`src/rtl/mc_ctrl_pkg.sv`:
```
// Shared definitions for the multi-cycle controller: FSM state encoding,
// opcode/function constants, I/O-decode defaults and the decode bundle.
package mc_ctrl_pkg;

    typedef enum logic [2:0] {
        ST_FETCH  = 3'd0,
        ST_DECODE = 3'd1,
        ST_EXEC   = 3'd2,
        ST_MEM    = 3'd3,
        ST_WB     = 3'd4
    } state_e;

    localparam logic [5:0] OP_RTYPE = 6'h00;
    localparam logic [5:0] OP_J     = 6'h02;
    localparam logic [5:0] OP_JAL   = 6'h03;
    localparam logic [5:0] OP_BEQ   = 6'h04;
    localparam logic [5:0] OP_BNE   = 6'h05;
    localparam logic [5:0] OP_LW    = 6'h23;
    localparam logic [5:0] OP_SW    = 6'h2B;
    localparam logic [5:0] FN_JR    = 6'h08;

    localparam int IO_HIGH_W_DEF = 22;
    localparam int MEM_LAT_DEF   = 1;

    // Decoded instruction class plus datapath controls.
    typedef struct packed {
        logic       is_r;
        logic       is_i;
        logic       is_lw;
        logic       is_sw;
        logic       is_beq;
        logic       is_bne;
        logic       is_jal;
        logic       is_j;
        logic       jr;
        logic       sftmd;
        logic       alu_src;
        logic       reg_dst;
        logic [1:0] alu_op;
    } dec_t;

    // Shift-type R-format function codes (sll, srl, sra, sllv, srlv, srav).
    function automatic logic is_shift_func(input logic [5:0] f);
        case (f)
            6'h00, 6'h02, 6'h03, 6'h04, 6'h06, 6'h07: return 1'b1;
            default:                                  return 1'b0;
        endcase
    endfunction

endpackage

```
`src/rtl/instr_decode.sv`:
```
// Purely combinational decode of the registered op/func fields.
module instr_decode
    import mc_ctrl_pkg::*;
(
    input  logic [5:0] op,
    input  logic [5:0] func,
    output dec_t       dec
);

    // Classify the instruction and derive the static datapath controls.
    always_comb begin
        dec         = '0;
        dec.is_r    = (op == OP_RTYPE);
        dec.is_i    = (op[5:3] == 3'b001);
        dec.is_lw   = (op == OP_LW);
        dec.is_sw   = (op == OP_SW);
        dec.is_beq  = (op == OP_BEQ);
        dec.is_bne  = (op == OP_BNE);
        dec.is_jal  = (op == OP_JAL);
        dec.is_j    = (op == OP_J);
        dec.jr      = dec.is_r & (func == FN_JR);
        dec.sftmd   = dec.is_r & is_shift_func(func);
        dec.alu_src = ~dec.is_r;
        dec.reg_dst = dec.is_r;
        dec.alu_op  = {dec.is_r | dec.is_i, dec.is_beq | dec.is_bne};
    end

endmodule

```
`src/rtl/mc_control32.sv`:
```
// Multi-cycle controller: FETCH/DECODE/EXEC/MEM/WB sequencing with a
// fixed-latency memory path and a handshake-terminated I/O path.
module mc_control32
    import mc_ctrl_pkg::*;
#(
    parameter int                   IO_HIGH_W   = IO_HIGH_W_DEF,
    parameter logic [IO_HIGH_W-1:0] IO_HIGH_VAL = {IO_HIGH_W{1'b1}},
    parameter int                   MEM_LAT     = MEM_LAT_DEF
)(
    input  logic                 clk,
    input  logic                 reset,
    input  logic [5:0]           op,
    input  logic [5:0]           func,
    input  logic [IO_HIGH_W-1:0] alu_result_high,
    input  logic                 io_ready,
    output logic                 pc_write,
    output logic                 ir_write,
    output logic [1:0]           alu_op,
    output logic                 jr,
    output logic                 jal,
    output logic                 branch,
    output logic                 nbranch,
    output logic                 reg_dst,
    output logic                 alu_src,
    output logic                 sftmd,
    output logic                 reg_write,
    output logic                 mem_read,
    output logic                 mem_write,
    output logic                 io_read,
    output logic                 io_write,
    output logic                 mem_or_io_to_reg,
    output logic [2:0]           state,
    output logic                 busy
);

    localparam logic [3:0] MEM_LAT_C = 4'(MEM_LAT);

    state_e     state_r, state_nxt_s;
    logic [5:0] op_r, func_r;
    logic [3:0] cnt_r;
    logic       is_io_r;
    dec_t       dec_s;

    logic latch_op_s, load_mem_s, mem_last_s;
    logic pc_write_s, ir_write_s, reg_write_s, m2r_s;
    logic mem_read_s, mem_write_s, io_read_s, io_write_s;

    instr_decode u_decode (
        .op   (op_r),
        .func (func_r),
        .dec  (dec_s)
    );

    // Next-state logic and per-phase strobes.
    always_comb begin
        state_nxt_s = ST_FETCH;
        latch_op_s  = 1'b0;
        load_mem_s  = 1'b0;
        mem_last_s  = 1'b0;
        pc_write_s  = 1'b0;
        ir_write_s  = 1'b0;
        reg_write_s = 1'b0;
        m2r_s       = 1'b0;
        mem_read_s  = 1'b0;
        mem_write_s = 1'b0;
        io_read_s   = 1'b0;
        io_write_s  = 1'b0;
        case (state_r)
            ST_FETCH: begin
                ir_write_s  = 1'b1;
                state_nxt_s = ST_DECODE;
            end
            ST_DECODE: begin
                latch_op_s  = 1'b1;
                state_nxt_s = ST_EXEC;
            end
            ST_EXEC: begin
                if (dec_s.is_lw || dec_s.is_sw) begin
                    load_mem_s  = 1'b1;
                    state_nxt_s = ST_MEM;
                end else if ((dec_s.is_r && !dec_s.jr) || dec_s.is_i || dec_s.is_jal) begin
                    state_nxt_s = ST_WB;
                end else begin
                    // Branches, jumps, jr and unknown ops retire here.
                    pc_write_s  = 1'b1;
                    state_nxt_s = ST_FETCH;
                end
            end
            ST_MEM: begin
                if (is_io_r) begin
                    io_read_s  = dec_s.is_lw;
                    io_write_s = dec_s.is_sw;
                    mem_last_s = io_ready;
                end else begin
                    mem_read_s  = dec_s.is_lw;
                    mem_write_s = dec_s.is_sw;
                    // A zero count can only follow a bad load; leave rather than stall.
                    mem_last_s  = (cnt_r <= 4'd1);
                end
                if (!mem_last_s) begin
                    state_nxt_s = ST_MEM;
                end else if (dec_s.is_sw) begin
                    pc_write_s  = 1'b1;
                    state_nxt_s = ST_FETCH;
                end else begin
                    state_nxt_s = ST_WB;
                end
            end
            ST_WB: begin
                reg_write_s = 1'b1;
                pc_write_s  = 1'b1;
                m2r_s       = dec_s.is_lw;
                state_nxt_s = ST_FETCH;
            end
            default: begin
                state_nxt_s = ST_FETCH;
            end
        endcase
    end

    // State register.
    always_ff @(posedge clk) begin
        if (reset) begin
            state_r <= ST_FETCH;
        end else begin
            state_r <= state_nxt_s;
        end
    end

    // Instruction field capture in DECODE.
    always_ff @(posedge clk) begin
        if (reset) begin
            op_r   <= 6'd0;
            func_r <= 6'd0;
        end else if (latch_op_s) begin
            op_r   <= op;
            func_r <= func;
        end
    end

    // Memory-latency down-counter and I/O-space flag, loaded on EXEC->MEM.
    always_ff @(posedge clk) begin
        if (reset) begin
            cnt_r   <= 4'd0;
            is_io_r <= 1'b0;
        end else if (load_mem_s) begin
            cnt_r   <= MEM_LAT_C;
            is_io_r <= (alu_result_high == IO_HIGH_VAL);
        end else if ((state_r == ST_MEM) && !is_io_r && (cnt_r != 4'd0)) begin
            cnt_r <= cnt_r - 4'd1;
        end
    end

    // Outputs are forced low during a reset cycle so an in-flight access is dropped at once.
    assign pc_write         = pc_write_s  & ~reset;
    assign ir_write         = ir_write_s  & ~reset;
    assign reg_write        = reg_write_s & ~reset;
    assign mem_or_io_to_reg = m2r_s       & ~reset;
    assign mem_read         = mem_read_s  & ~reset;
    assign mem_write        = mem_write_s & ~reset;
    assign io_read          = io_read_s   & ~reset;
    assign io_write         = io_write_s  & ~reset;
    assign alu_op           = dec_s.alu_op & {2{~reset}};
    assign jr               = dec_s.jr      & ~reset;
    assign jal              = dec_s.is_jal  & ~reset;
    assign branch           = dec_s.is_beq  & ~reset;
    assign nbranch          = dec_s.is_bne  & ~reset;
    assign reg_dst          = dec_s.reg_dst & ~reset;
    assign alu_src          = dec_s.alu_src & ~reset;
    assign sftmd            = dec_s.sftmd   & ~reset;
    assign state            = reset ? 3'd0 : state_r;
    assign busy             = ~reset & (state_r != ST_FETCH);

endmodule

```
`config.mk`:
```
export PLATFORM = ihp-sg13g2
export DESIGN_NAME = mc_control32
export DESIGN_NICKNAME = d
export VERILOG_FILES = /design/src/rtl/mc_ctrl_pkg.sv /design/src/rtl/instr_decode.sv /design/src/rtl/mc_control32.sv
export SDC_FILE = /design/constraint.sdc
export NUM_CORES = 1
export LEC_CHECK = 0
export ABC_CLOCK_PERIOD_IN_PS = 3200
export BUFFER_PORTS_ARGS = -buffer_cell sg13g2_buf_2
export CORE_UTILIZATION = 36
export DETAILED_ROUTE_END_ITERATION = 6
export GPL_TIMING_DRIVEN = 0
export PLACE_DENSITY = 0.64
export SYNTH_ARGS = -nofsm -noshare
export SYNTH_HDL_FRONTEND = slang
export SYNTH_SLANG_ARGS = --single-unit
```
`constraint.sdc`:
```
create_clock -name clk -period 3.2 [get_ports clk]
set_clock_uncertainty 0.05 [all_clocks]
set_input_delay 0.32 -clock clk [delete_from_list [all_inputs] [get_ports clk]]
set_output_delay 0.32 -clock clk [all_outputs]
set_load 0.01 [all_outputs]
```
==> results.txt, run 1 <==
Status: finished, final reports clean
Number of max-fanout violations in the final report: 0
DR WL Metal4: 91 um
Clk slew on worst S/H paths: 0.04 ns
Max Root-Sink Buffers: 2
CP max-delay cell: nand3b_1
Worst VDD drop: 4040 uV
Multi-input gate area: 1200 um2
Metal2 wire length: 2900 um
Headroom to the max-slew limit: 0.892
Crit path arrival time: 1.26 ns
Num CTS Buffers: 5
Share of cells above drive strength 1: 0.272
Nets: 285
Tcrit/Tclk final: 0.509
Fill cell count: 381
Most used cell, CP: a21o_1
Cells after synthesis: 159
Storage cell area: 980 um2
GPL Wtd Cong: 0.531
Drt drc: 0
Final setup TNS: 0 ns
Worst skew pair latency: 0.19 ns
Post-CTS setup buffer count: 0
Synthesized cell area: 2270 um2
Utilization of the core after routing: 0.508
Max-Cap Viols: 0
Initial antenna violation count: 0
P per Cell Area: 193 nW/um2
Crit-path leading delay family: compound AO/OA/AOI/OAI gates
Vias: 1320
Num tapcells: 0
CP endpoint kind: output pin
Final ANT Viol Nets: 0
PortBufs: 57
Mean Syn Cell Area: 14.3 um2
RSZ-0062 raised after global routing: false
Largest net degree at the start of global routing: 9
Chip width: 114 um
CP Buf/Inv Count: 2
Final Max Slew Viols: 0
Leakage: 194 nW
First-pass GRT wire length: 8340 um
CTS Root Cell: buf_4
Crit. path cell count: 6
CTS tree: built
Routed length per instance: 22.1 um
R2R cell count: 5
Least-Margin Pin Slew: 0.271 ns
Critical path class: flip-flop to output pin
Commonest non-fill, non-tap cell in the layout: buf_2
Hold depth: 3
Std cell rows: 20
Worst min path class: input pin to flip-flop
Final min period: 1.63 ns
Initial Util: 0.380
DR iter-0 viols: 68
Core area: 5990 um2
Max incr delay on CP: 0.28 ns
GRT Total Usage: 0.0589
Worst Path Required: 2.83 ns
Grt ovf: 0
Post-synth cell types: 28
DR vias/cell: 5.37
Crit start category: flip-flop
IO Count: 58
Chip Height: 114 um
# H-tree levels: 2
Synthesized flop and latch total: 20
Clock tree sinks: 20
Commonest cells after routing, fill and taps aside: buf_2, nand2_1, a21oi_1, dfrbpq_1, tiehi
Post-cts hold buffer count: 0
Yosys warns: 1
Peak Freq: 0.614 GHz
Critical-path maximum fanout: 8
Ant diodes: 0
Final setup fails: 0
Vias in the first global route: 1362
Worst path cell trace: buf_1 -> nand3b_1 -> a21oi_1 -> a21o_1 -> a21o_1 -> buf_2
# resized after CTS: 0
Final Hold Fails: 0
Die area: 13100 um2
Post-Route WL: 5430 um
Area delta synth->final: 33.9%
Sequential share of the synthesized area: 0.431
Post-DP HPWL: 4570 um
Metal3 WL: 2440 um
Pre-antenna DRT Iters: 4
## where the power goes
part	switching (mW)	internal (mW)
Combinational	0.0581	0.0483
Sequential	0.0102	0.361
Clock	0.0537	0.0574
Total	0.122	0.466
## cell usage after synthesis
master    number  area [um2]
nand3b_1       3        38.1
dfrbpq_1      20         980
inv_2          1        7.26
or2_2          1        10.9
nand4_1        5        54.4
nor2b_1       10        90.7
or3_1          1        12.7
or2_1          4        36.3
nor3_1         9        81.6
o21ai_1        4        36.3
nor4_1         7        76.2
nand2_1       29         210
and4_1         3        43.5
mux2_1         3        54.4
or3_2          1        14.5
nor2_1         8        58.1
buf_1          5        36.3
or4_1          1        14.5
a21oi_1       20         181
nand3_1        2        18.1
inv_1          7        38.1
a21o_1         3        38.1
a221oi_1       1        14.5
nor4_2         2        43.5
and3_1         1        12.7
and2_1         5        45.4
tiehi          1        7.26
nand2b_1       2        18.1
## worst min-delay path: cells and delay by family
family                 cells  cell delay [ns]
AOI/OAI and AO/OA          1             0.05
buffers and inverters      1             0.06
and+or+nand+nor            1             0.03
## final timing paths
path,startpoint,end,slack (ns)
hold reg to reg,func_r[5],func_r[5],0.25
hold / removal,op[4],op_r[4],0.25
setup / recovery,state_r[0],pc_write,1.57
setup reg to reg,state_r[0],cnt_r[1],1.94
## final cells by class
type | count | share of cell area
timing repair buffer | 63 | 0.184
sequential | 20 | 0.322
tie | 20 | 0.0477
clock buffer | 5 | 0.0238
inverter | 8 | 0.0149
buffer | 5 | 0.0119
multi-input combinational | 125 | 0.396
## per-stage QoR
step	instances	total power, mW	cell area (um2)	setup WS (ns)	hold WS, ns
after floorplan	178	0.434	2410	1.93	0.228
after global placement	235	0.477	2930	1.76	0.240
after detailed placement	241	0.482	2970	1.60	0.243
after CTS	246	0.593	3040	1.56	0.247
after global routing	246	0.617	3040	1.38	0.243
final	246	0.588	3040	1.57	0.250
## layer usage
metal,share of wire,global-route usage
Metal2,0.53,0.148
Metal3,0.45,0.0937
Metal4,0.017,0
Metal5,0,0
## sequential cells by signal (all words and copies together) (netlist names)
register	count
cnt_r	4
func_r	6
is_io_r	1
op_r	6
state_r	3
## logic make-up (layout without fill, tap and decap cells)
group                  count (synthesis)  in the layout  synth area share
buffers and inverters                 13             81            0.0359
AND/OR/NAND/NOR                       94             94             0.387
multiplexers                           3              3            0.0239
AO/OA/AOI/OAI                         28             28             0.119
other                                  1             20           0.00319
flip-flops                            20             20             0.431
(Power assumes the default switching activity.)
==> inputs of run 2 (changes only) <==
Settings changed: ABC_CLOCK_PERIOD_IN_PS 3200 to 1420, PLACE_DENSITY 0.64 to 0.66.
Clock period 3.2 ns to 1.42 ns, I/O delays scaled along.
==> run 2 against run 1 <==
  * Global-route usage about the same
  * Die area unchanged
  * Combinational power increased by 130%
  * Wire length decreased by 1.1%
  * Non-clock buffer count increased by 3
  * Sequential power increased by 130%
  * First-iteration DRC count increased by 22%
  * Final area increased by 1.5%
  * Critical path depth decreased by 1
  * Via count unchanged
  * Sequential share of layout area decreased by 0.47 points
  * Clock-buffer cell count unchanged
  * Critical endpoint unchanged
  * Largest power group unchanged
  * Highest routed layer unchanged
==> results.txt, run 2 (synthesis results as in run 1) <==
Post-DP HPWL: 4500 um
# H-tree levels: 2
Drt drc: 0
Commonest cells after routing, fill and taps aside: buf_2, nand2_1, a21oi_1, dfrbpq_1, tiehi
CP endpoint kind: output pin
Worst min path class: input pin to flip-flop
Core area: 5990 um2
Max Root-Sink Buffers: 2
Place WS: 0.200 ns
P per Cell Area: 433 nW/um2
Clk slew on worst S/H paths: 0.04 ns
Storage cell area: 980 um2
PortBufs: 57
Peak Freq: 0.752 GHz
Die area: 13100 um2
Max-Cap Viols: 0
Ant diodes: 0
Std cell rows: 20
Final min period: 1.33 ns
Fill cell count: 370
Initial Util: 0.380
First-pass GRT wire length: 8340 um
Psw: 282 uW
IO Count: 58
Vias in the first global route: 1354
Status: finished, final reports clean
Crit path arrival time: 1.14 ns
CTS tree: built
Number of max-fanout violations in the final report: 0
Share of cells above drive strength 1: 0.281
Routed length per instance: 21.6 um
DR WL Metal4: 101 um
Grt ovf: 0
DR iter-0 viols: 83
GPL Wtd Cong: 0.522
Final Hold Fails: 0
Worst skew pair latency: 0.19 ns
Least-Margin Pin Slew: 0.221 ns
Num CTS Buffers: 5
Final setup fails: 0
Largest registers: func_r x6, op_r x6, cnt_r x4
Chip width: 114 um
Tcrit/Tclk final: 0.937
Sequential share of power: 0.626
DR vias/cell: 5.30
Initial antenna violation count: 0
RSZ-0062 raised after global routing: false
GRT Total Usage: 0.0591
Post-route cell area: 3090 um2
Metal3 WL: 2370 um
Clock group share of total power: 0.191
Final hold slack: 0.0746 ns
Chip Height: 114 um
Internal: 1.05 mW
Critical path class: flip-flop to output pin
Largest net degree at the start of global routing: 9
Worst Path Required: 1.23 ns
Setup ws final: 0.0894 ns
Headroom to the max-slew limit: 0.912
Worst VDD drop: 4960 uV
Final Max Slew Viols: 0
Clock tree sinks: 20
Multi-input gate area: 1230 um2
Nets: 288
Area delta synth->final: 35.9%
Commonest non-fill, non-tap cell in the layout: buf_2
Pre-antenna DRT Iters: 4
CTS Root Cell: buf_4
Area post-placement: 2970 um2
Critical-path maximum fanout: 7
Vias: 1320
Metal2 wire length: 2900 um
Leakage: 190 nW
Final ANT Viol Nets: 0
Final setup TNS: 0 ns
Num tapcells: 0
Post-Route WL: 5370 um
Crit start category: flip-flop
Combinational power share: 0.183
Sw Ratio: 0.211
## run 2: final timing paths
check | startpoint | to | slack, ns | depth (start not counted)
worst max register to register | state_r[0] | cnt_r[1] | 0.19 | 7
worst min-delay path | op[5] | op_r[5] | 0.07 | 3
worst max-delay path | op_r[0] | pc_write | 0.09 | 5
worst min register to register | func_r[5] | func_r[5] | 0.25 | 2
## run 2: power groups by stage
stage,combinational (mW),sequential (mW),clock [mW]
floorplan,0.137,0.840,0
CTS,0.241,0.835,0.266
global placement,0.226,0.848,0
detailed placement,0.240,0.845,0
global route,0.272,0.840,0.289
finish,0.244,0.837,0.255
## run 2: layout make-up
type / instances / share of cell area
sequential: 20 / 0.317
multi-input combinational: 125 / 0.397
timing repair buffer: 66 / 0.189
tie: 20 / 0.0470
inverter: 8 / 0.0147
clock buffer: 5 / 0.0235
buffer: 5 / 0.0117
## run 2: critical path: stages (launching register included)
cell	delay (ns)
dfrbpq_1	0.26
nand3b_1	0.20
or2_2	0.21
nor2b_1	0.08
a21o_1	0.12
buf_2	0.08
## run 2: layer usage
metal   vias to the layer above  GRT usage  share of wire
Metal1                      733          -              -
Metal2                      565      0.148           0.54
Metal3                       22     0.0946           0.44
Metal4                        0          0          0.019
Metal5                        -          0              0
## run 2: per-stage QoR
stage | std cells | util | total power [mW]
4_1_cts | 247 | 0.510 | 1.34
3_3_place_gp | 235 | 0.489 | 1.07
2_1_floorplan | 178 | - | 0.977
6_report | 249 | 0.516 | 1.34
5_1_grt | 249 | 0.516 | 1.40
3_5_place_dp | 241 | 0.496 | 1.09
## run 2: what timing repair did
action | 4_1_cts | 5_1_grt
pin swaps | 1 | 2
hold buffers | 0 | 0
setup buffers | 1 | 2
setup endpoints to repair | 1 | 4
gates resized for setup | 0 | 3
==> inputs of run 3 (changes only) <==
Settings changed: ABC_AREA set to 1.
==> run 3 against run 2 <==
  * Critical path depth rose by 2
  * Setup slack improved by 0.051 ns
  * Total power rose by 2.4%
  * Maximum frequency rose by 4.0%
  * Non-clock buffer count fell by 2
  * Register-to-register slack improved by 0.10 ns
  * Area after synthesis fell by 0.16%
  * Critical path type unchanged
  * Largest power group unchanged
==> results.txt, run 3 <==
Synth cell count leaders: nor2_1, nand2_1, inv_1
Final Max Slew Viols: 0
Commonest cells after routing, fill and taps aside: buf_2, nor2_1, nand2_1, inv_1, a21oi_1
Critical path class: flip-flop to output pin
Post-cts hold buffer count: 0
Largest registers: func_r x6, op_r x6, cnt_r x4
DR iter-0 viols: 31
Final setup fails: 0
Leakage: 189 nW
Chip width: 114 um
Final Hold Fails: 0
Synthesized cell area: 2270 um2
Largest net degree at the start of global routing: 9
Drt drc: 0
Worst min path class: input pin to flip-flop
GPL Wtd Cong: 0.564
Peak Freq: 0.782 GHz
Largest area contributor in the netlist: dfrbpq_1
PortBufs: 57
Mean Syn Cell Area: 12.4 um2
Synth area leaders: dfrbpq_1, nor2_1, nand2_1, a21oi_1, o21ai_1
RSZ-0062 raised after global routing: false
IO Count: 58
# H-tree levels: 2
Core area: 5950 um2
Ant diodes: 0
Share of the synthesized area in the top cell type: 0.432
First-pass GRT wire length: 8320 um
Nets: 310
Layout Cells excl Fill: 271
Metal2 wire length: 2750 um
Commonest non-fill, non-tap cell in the layout: buf_2
Tcrit/Tclk final: 0.901
Worst VDD drop: 2280 uV
Area delta synth->final: 35.1%
Final hold slack: 0.109 ns
Most numerous cell in the Yosys netlist: nor2_1
Final min period: 1.28 ns
Max-Cap Viols: 0
Post-DP HPWL: 4330 um
Final ANT Viol Nets: 0
Vias: 1303
DR vias/cell: 4.81
Initial antenna violation count: 0
Num CTS Buffers: 5
Least-Margin Pin Slew: 0.213 ns
P per Cell Area: 446 nW/um2
Worst skew pair latency: 0.18 ns
Pre-antenna DRT Iters: 4
Chip Height: 114 um
Crit path arrival time: 1.09 ns
Place WS: 0.255 ns
Synthesized flop and latch total: 20
Num tapcells: 0
Share of cells above drive strength 1: 0.269
Placed Cells: 263
CTS tree: built
Critical-path maximum fanout: 3
Status: finished, final reports clean
Top FF cell, synth: dfrbpq_1
Initial Util: 0.381
Yosys warns: 1
DR WL Metal4: 25 um
Post-Route WL: 5140 um
GRT Total Usage: 0.0579
Grt ovf: 0
Worst Path Required: 1.23 ns
Setup ws final: 0.141 ns
Routed length per instance: 19.0 um
CP endpoint kind: output pin
Metal3 WL: 2370 um
Headroom to the max-slew limit: 0.915
Clk slew on worst S/H paths: 0.04 ns
Total Power: 1.37 mW
Post-synth cell types: 21
Vias in the first global route: 1386
Number of max-fanout violations in the final report: 0
Crit start category: flip-flop
CTS Root Cell: buf_4
Max Root-Sink Buffers: 2
Clock tree sinks: 20
Std cell rows: 20
Final setup TNS: 0 ns
Die area: 13100 um2
Sequential share of the synthesized area: 0.432
Cells after synthesis: 183
## run 3: changes by cell type in the layout (fill, tap and decap cells not counted), sizes merged, moves of 4 or more
cell   delta
or2       -4
nor4      -8
o21ai    +11
and2      -4
inv      +16
nor2b     -4
nor2     +29
nand3     +6
## run 3: layer usage
layer | track usage | share of wire | vias up
Metal4 | 0 | 0.0049 | 0
Metal1 | - | - | 756
Metal2 | 0.142 | 0.53 | 535
Metal3 | 0.0951 | 0.46 | 12
Metal5 | 0 | 0 | -
## run 3: layout make-up
class / instances / area, um2
multi-input cells: 133 / 1120
repair buffers: 64 / 575
plain buffers: 5 / 38.1
inverters: 24 / 136
fillers: 384 / 2880
flip-flops and latches: 20 / 980
tie cells: 20 / 145
clock buffers: 5 / 72.6
## run 3: worst max-delay path, cell delays in order, from the launching register on
cell	delay (ns)
dfrbpq_1	0.20
inv_1	0.06
nor3_1	0.19
nand2_1	0.10
nor3_1	0.11
nor2_1	0.05
nor2b_1	0.09
buf_2	0.11
## run 3: repair_timing
action	in CTS	in global routing
gates resized for setup	0	3
setup endpoints to repair	0	3
setup buffers	0	3
endpoints found under the hold margin	0	0
## run 3: cells by family after synthesis
logic type             synth area share
AND/OR/NAND/NOR                   0.341
flip-flops                        0.432
AO/OA/AOI/OAI                     0.148
other                           0.00320
buffers and inverters            0.0767
## run 3: report_power, final
group | total (mW) | switching (mW) | internal (mW)
clock | 0.252 | 0.122 | 0.129
sequential | 0.855 | 0.0243 | 0.831
combinational | 0.262 | 0.150 | 0.112
total | 1.37 | 0.296 | 1.07
## run 3: final timing paths
check	from	endpoint	slack (ns)	depth (start not counted)
min reg2reg	func_r[5]	func_r[5]	0.24	2
min	func[0]	func_r[0]	0.11	3
max reg2reg	state_r[2]	func_r[4]	0.29	7
max	state_r[1]	pc_write	0.14	7
## run 3: stage by stage
stage	util	cell area, um2
floorplan	-	2410
global placement	0.491	2920
detailed placement	0.496	2950
CTS	0.509	3030
global route	0.515	3070
finish	0.515	3070
